--- src/rtl/stage_queue_pkg.sv ---
// Shared core package: squash age-compare used by every squash-aware stage.
package stage_queue_pkg;

    localparam int unsigned MAX_ID_W = 32;

    // An entry dies when it is the squash id or younger, i.e. the modular
    // distance (entry - squash) falls in the lower half of the id space.
    function automatic logic id_killed(input logic [MAX_ID_W-1:0] entry_id,
                                       input logic [MAX_ID_W-1:0] squash_id,
                                       input int unsigned         id_w);
        logic [MAX_ID_W-1:0] diff;
        diff = (entry_id - squash_id) >> (id_w - 1);
        return ~diff[0];
    endfunction

endpackage

--- src/rtl/stage_queue.sv ---
// In-order staging FIFO with id-based squash. Define STAGE_QUEUE_BYPASS_EN to
// forward a push into an empty queue to the output in the same cycle.
module stage_queue
    import stage_queue_pkg::*;
#(
    parameter int DATA_W = 64,
    parameter int DEPTH  = 4,
    parameter int ID_W   = 8
) (
    input  logic                       clk,
    input  logic                       rst,
    input  logic                       in_valid_i,
    output logic                       in_ready_o,
    input  logic [DATA_W-1:0]          in_data_i,
    input  logic [ID_W-1:0]            in_id_i,
    output logic                       out_valid_o,
    input  logic                       out_ready_i,
    output logic [DATA_W-1:0]          out_data_o,
    output logic [ID_W-1:0]            out_id_o,
    input  logic                       squash_valid_i,
    input  logic [ID_W-1:0]            squash_id_i,
    output logic [$clog2(DEPTH):0]     count_o
);

    localparam int PTR_W = $clog2(DEPTH);
    localparam int CNT_W = PTR_W + 1;

    // Handshake: a transfer happens on a rising edge where valid && ready;
    // valid never waits on ready, and in_ready_o depends on registered count only.

    logic [DATA_W-1:0] mem_data [DEPTH];
    logic [ID_W-1:0]   mem_id   [DEPTH];
    logic [PTR_W-1:0]  rd_ptr;
    logic [PTR_W-1:0]  wr_ptr;
    logic [CNT_W-1:0]  count;

    logic [CNT_W-1:0]  keep_cnt;
    logic [PTR_W-1:0]  slot;
    logic [PTR_W-1:0]  wr_base;
    logic              in_killed;
    logic              push_fire;
    logic              pop_fire;
    logic              push_eff;
    logic              pop_eff;
    logic              byp_take;

    // Killed entries always form a tail suffix, so the lowest killed index
    // from the head is the number of survivors.
    always_comb begin
        keep_cnt = count;
        slot     = rd_ptr;
        if (squash_valid_i) begin
            for (int i = DEPTH - 1; i >= 0; i--) begin
                slot = rd_ptr + PTR_W'(i);
                if (CNT_W'(i) < count &&
                    id_killed(MAX_ID_W'(mem_id[slot]), MAX_ID_W'(squash_id_i), ID_W))
                    keep_cnt = CNT_W'(i);
            end
        end
    end

    assign in_killed  = squash_valid_i &&
                        id_killed(MAX_ID_W'(in_id_i), MAX_ID_W'(squash_id_i), ID_W);
    assign in_ready_o = (count < CNT_W'(DEPTH));
    assign push_fire  = in_valid_i && in_ready_o;

`ifdef STAGE_QUEUE_BYPASS_EN
    assign byp_take    = (count == '0) && in_valid_i && !in_killed && out_ready_i;
    assign out_valid_o = (count != '0) || (in_valid_i && !in_killed);
    assign out_data_o  = (count == '0) ? in_data_i : mem_data[rd_ptr];
    assign out_id_o    = (count == '0) ? in_id_i   : mem_id[rd_ptr];
`else
    assign byp_take    = 1'b0;
    assign out_valid_o = (count != '0);
    assign out_data_o  = mem_data[rd_ptr];
    assign out_id_o    = mem_id[rd_ptr];
`endif

    // A pop only counts against a stored head that survives the squash.
    assign pop_fire = out_ready_i && (count != '0);
    assign pop_eff  = pop_fire && (keep_cnt != '0);
    assign push_eff = push_fire && !in_killed && !byp_take;
    assign wr_base  = squash_valid_i ? (rd_ptr + keep_cnt[PTR_W-1:0]) : wr_ptr;

    always_ff @(posedge clk) begin
        if (rst) begin
            rd_ptr <= '0;
            wr_ptr <= '0;
            count  <= '0;
        end else begin
            if (pop_eff)
                rd_ptr <= rd_ptr + PTR_W'(1);
            wr_ptr <= wr_base + PTR_W'(push_eff);
            count  <= keep_cnt - CNT_W'(pop_eff) + CNT_W'(push_eff);
        end
    end

    always_ff @(posedge clk) begin
        if (push_eff) begin
            mem_data[wr_base] <= in_data_i;
            mem_id[wr_base]   <= in_id_i;
        end
    end

    assign count_o = count;

endmodule

--- config.mk ---
export PLATFORM = ihp-sg13g2
export DESIGN_NAME = stage_queue
export DESIGN_NICKNAME = d
export VERILOG_FILES = /design/src/rtl/stage_queue_pkg.sv /design/src/rtl/stage_queue.sv
export SDC_FILE = /design/constraint.sdc
export NUM_CORES = 1
export LEC_CHECK = 0
export BUFFER_PORTS_ARGS = -buffer_cell sg13g2_buf_2
export CORE_MARGIN = 25
export CORE_UTILIZATION = 43
export CTS_CLUSTER_SIZE = 8
export DETAILED_ROUTE_END_ITERATION = 10
export PLACE_DENSITY = 0.61
export SLEW_MARGIN = 20
export SYNTH_ARGS = -nofsm -noshare
export SYNTH_HDL_FRONTEND = slang
export SYNTH_SLANG_ARGS = --single-unit
--- constraint.sdc ---
create_clock -name clk -period 2.96 [get_ports clk]
set_clock_uncertainty 0.2 [all_clocks]
set_input_delay 0.296 -clock clk [delete_from_list [all_inputs] [get_ports clk]]
set_output_delay 0.296 -clock clk [all_outputs]
set_load 0.005 [all_outputs]
==> run metrics <==
run status finished, violations left; failing checks setup timing; # rows 66; clock sinks around 300; Final Hold Fails 0; final worst path period need 3030 ps; setup ws final -75.0 ps; Area after DPL 0.0308 mm²; CP max-delay cell mux4_1; worst relative slew slack 0.827; Clock Root Buffer buf_8; count of final setup violators 139; CTS HTree Levels 3; Slew @ Worst Pin 434 ps; Register Area 0.0146 mm²; Hold WC Path Type in2reg; Clock Latency Late Sink 310 ps; initial DRC count between 300 and 400; critical path endpoint category flop; grt ovf 0; synth cell count leaders dfrbpq_1 (297), mux2_1 (290), mux4_1 (96), nor2_1 (38), buf_1 (26); Die Area 0.0911 mm²; pre-CTS WS -128 ps; DP Cell Count 1488; worst path cell trace buf_16, buf_16, mux4_1, a22oi_1, nand2_1, a21o_1, nand3_1, xor2_1, buf_1, buf_1, nor2_1, a221oi_1, buf_2, nor2b_1, or3_1, nand3_1, buf_4, buf_8, buf_16, buf_4, mux2_1; Core Footprint 0.0626 mm²; vias in the first global route between 10000 and 15000; initial antenna violation count 0; pins over their slew limit 0; Avg Inst Size Synth approximately 28 µm²; library cells used by synthesis 41; share of post-route cells with drive strength above 1 0.194; RSZ-0062 raised after global routing yes; ys flop type dfrbpq_1; power per cell area 503 mW/mm²; arrival time at the worst endpoint 3020 ps; CP Launch Type flop; max-fanout violation count 0; CTS tree built; Final Util 0.577; P&R area growth vs syn 32.4%; max incr delay on CP 260 ps; CP Max Fanout 8; maxcap violations 0; Synth area leaders dfrbpq_1 (53%), mux2_1 (19%), mux4_1 (13%); Fill cells 3080; Placer Congestion 0.498; Final HPWL DP 37.3 mm; Design Power 18.2 mW; first-pass GRT wire length 75.3 mm; post-synthesis sequential area ratio 0.533; area of the multi-input gates 0.0111 mm²; TritonCTS Buffers 47; Yosys top cell area share 0.533; Mapped Area 0.0273 mm²; most frequent cell after synthesis dfrbpq_1; Finished Layout Cells approximately 1700; drt wl/cell around 30 µm; Yosys top cell by area dfrbpq_1; DRC 0; Reg clk slew, reported paths 30 ps; Worst VDD drop 6150 µV; Chip Height 302 µm; Initial Util 0.436; Max Freq 0.329 GHz; GRT Overall Usage 0.0707; Worst path most repeated cell buf_16; antenna viol nets, final 0; Synth Instances approximately 1000; leakage around 2000 nW; Clock Path Buffers 3; nets 1751; Worst Hold Slack 37.3 ps; Post-Route WL 50.4 mm; ant diodes 0; DR vias/cell 5.66; period utilization 1.03; Port-buffer cells ~160; pin count of the biggest net entering global routing 9; via count between 9000 and 10000; DR pass1 iterations 4; FF+latch count, synth 297; # Taps 0; Syn. warnings 1; final instance area 0.0361 mm²; required time of the critical path 2950 ps; Die W 302 µm; Setup Crit Path Kind reg2reg; I/O pin total around 160; Setup TNS -2930 ps
placed cells by master (no fill, tap or decap), types with 4 or more instances in the layout:
| cell type | count |
|---|---|
| tiehi | 297 |
| dfrbpq_1 | 295 |
| mux2_1 | 290 |
| buf_2 | 170 |
| mux4_1 | 96 |
| buf_16 | 87 |
| buf_1 | 84 |
| dlygate4sd3_1 | 68 |
| buf_8 | 40 |
| nor2_1 | 37 |
| o21ai_1 | 24 |
| inv_1 | 21 |
| nand2_1 | 20 |
| a21oi_1 | 16 |
| a221oi_1 | 10 |
| nand2b_1 | 10 |
| xnor2_1 | 9 |
| nand3_1 | 9 |
| a22oi_1 | 7 |
| nor2b_1 | 7 |
| nor3_1 | 7 |
| and2_1 | 6 |
| buf_4 | 6 |
| nand3b_1 | 5 |
| a21oi_2 | 5 |
| or2_1 | 5 |
| xor2_1 | 4 |
| and3_1 | 4 |
worst paths after layout:
kind,from,to,slack [ps],depth (start not counted)
max,flop,mem_data[3][51]$_DFFE_PP_,-70,21
min,in_id_i[4],mem_id[3][4]$_DFFE_PP_,40,2
max reg2reg,flop,mem_data[3][51]$_DFFE_PP_,-70,21
min reg2reg,mem_data[0][52]$_DFFE_PP_,mem_data[0][52]$_DFFE_PP_,110,1
layer usage:
metal   GRT usage  wire length (µm)  up-vias
Metal1          -                 -     5106
Metal2      0.163             26300     4231
Metal3      0.123             23500      102
Metal4   0.000284               565        2
Metal5          0                 6        -
layout make-up:
type	count	share of cell area
Tie cell	297	0.0597
Clock buffer	50	0.0574
Multi-Input combinational cell	597	0.306
Timing Repair Buffer	405	0.171
Clock inverter	1	0.000151
Inverter	21	0.00321
Sequential cell	297	0.403
sequential cells by signal, indices dropped and copies added (netlist names), named ones only:
register	count
wr_ptr	2
mem_id	32
mem_data	256
rd_ptr	2
count_o	3
cells by family after synthesis:
logic type / after synthesis / synth area share
xor+xnor: 13 / 0.00692
mux: 387 / 0.328
buf+inv: 92 / 0.0619
flops: 297 / 0.533
simple gates: 132 / 0.0447
other cells: 1 / 0.000266
compound gates: 65 / 0.0253
where the power goes:
part	total (mW)	internal [mW]	switching, mW
combinational	5.88	3.82	2.05
clock	3.42	2.23	1.19
sequential	8.87	8.12	0.747
total	18.2	14.2	3.99
worst max-delay path, delay by kind of cell (launching register included):
| family | cells | cell delay [ps] |
|---|---|---|
| buffers and inverters | 9 | 900 |
| AND/OR/NAND/NOR | 6 | 500 |
| AO/OA/AOI/OAI | 3 | 450 |
| multiplexers | 2 | 440 |
| flip-flops | 1 | 210 |
| XOR/XNOR | 1 | 200 |
timing repair:
item / CTS / global route
hold endpoints to repair: 264 / 0
gates resized for setup: 2 / 126
pin swaps: 5 / 7
endpoints found under the setup margin: 139 / 288
hold buffers: 68 / 0
setup buffers: 21 / 44
Power figures use the tool's default switching activity.
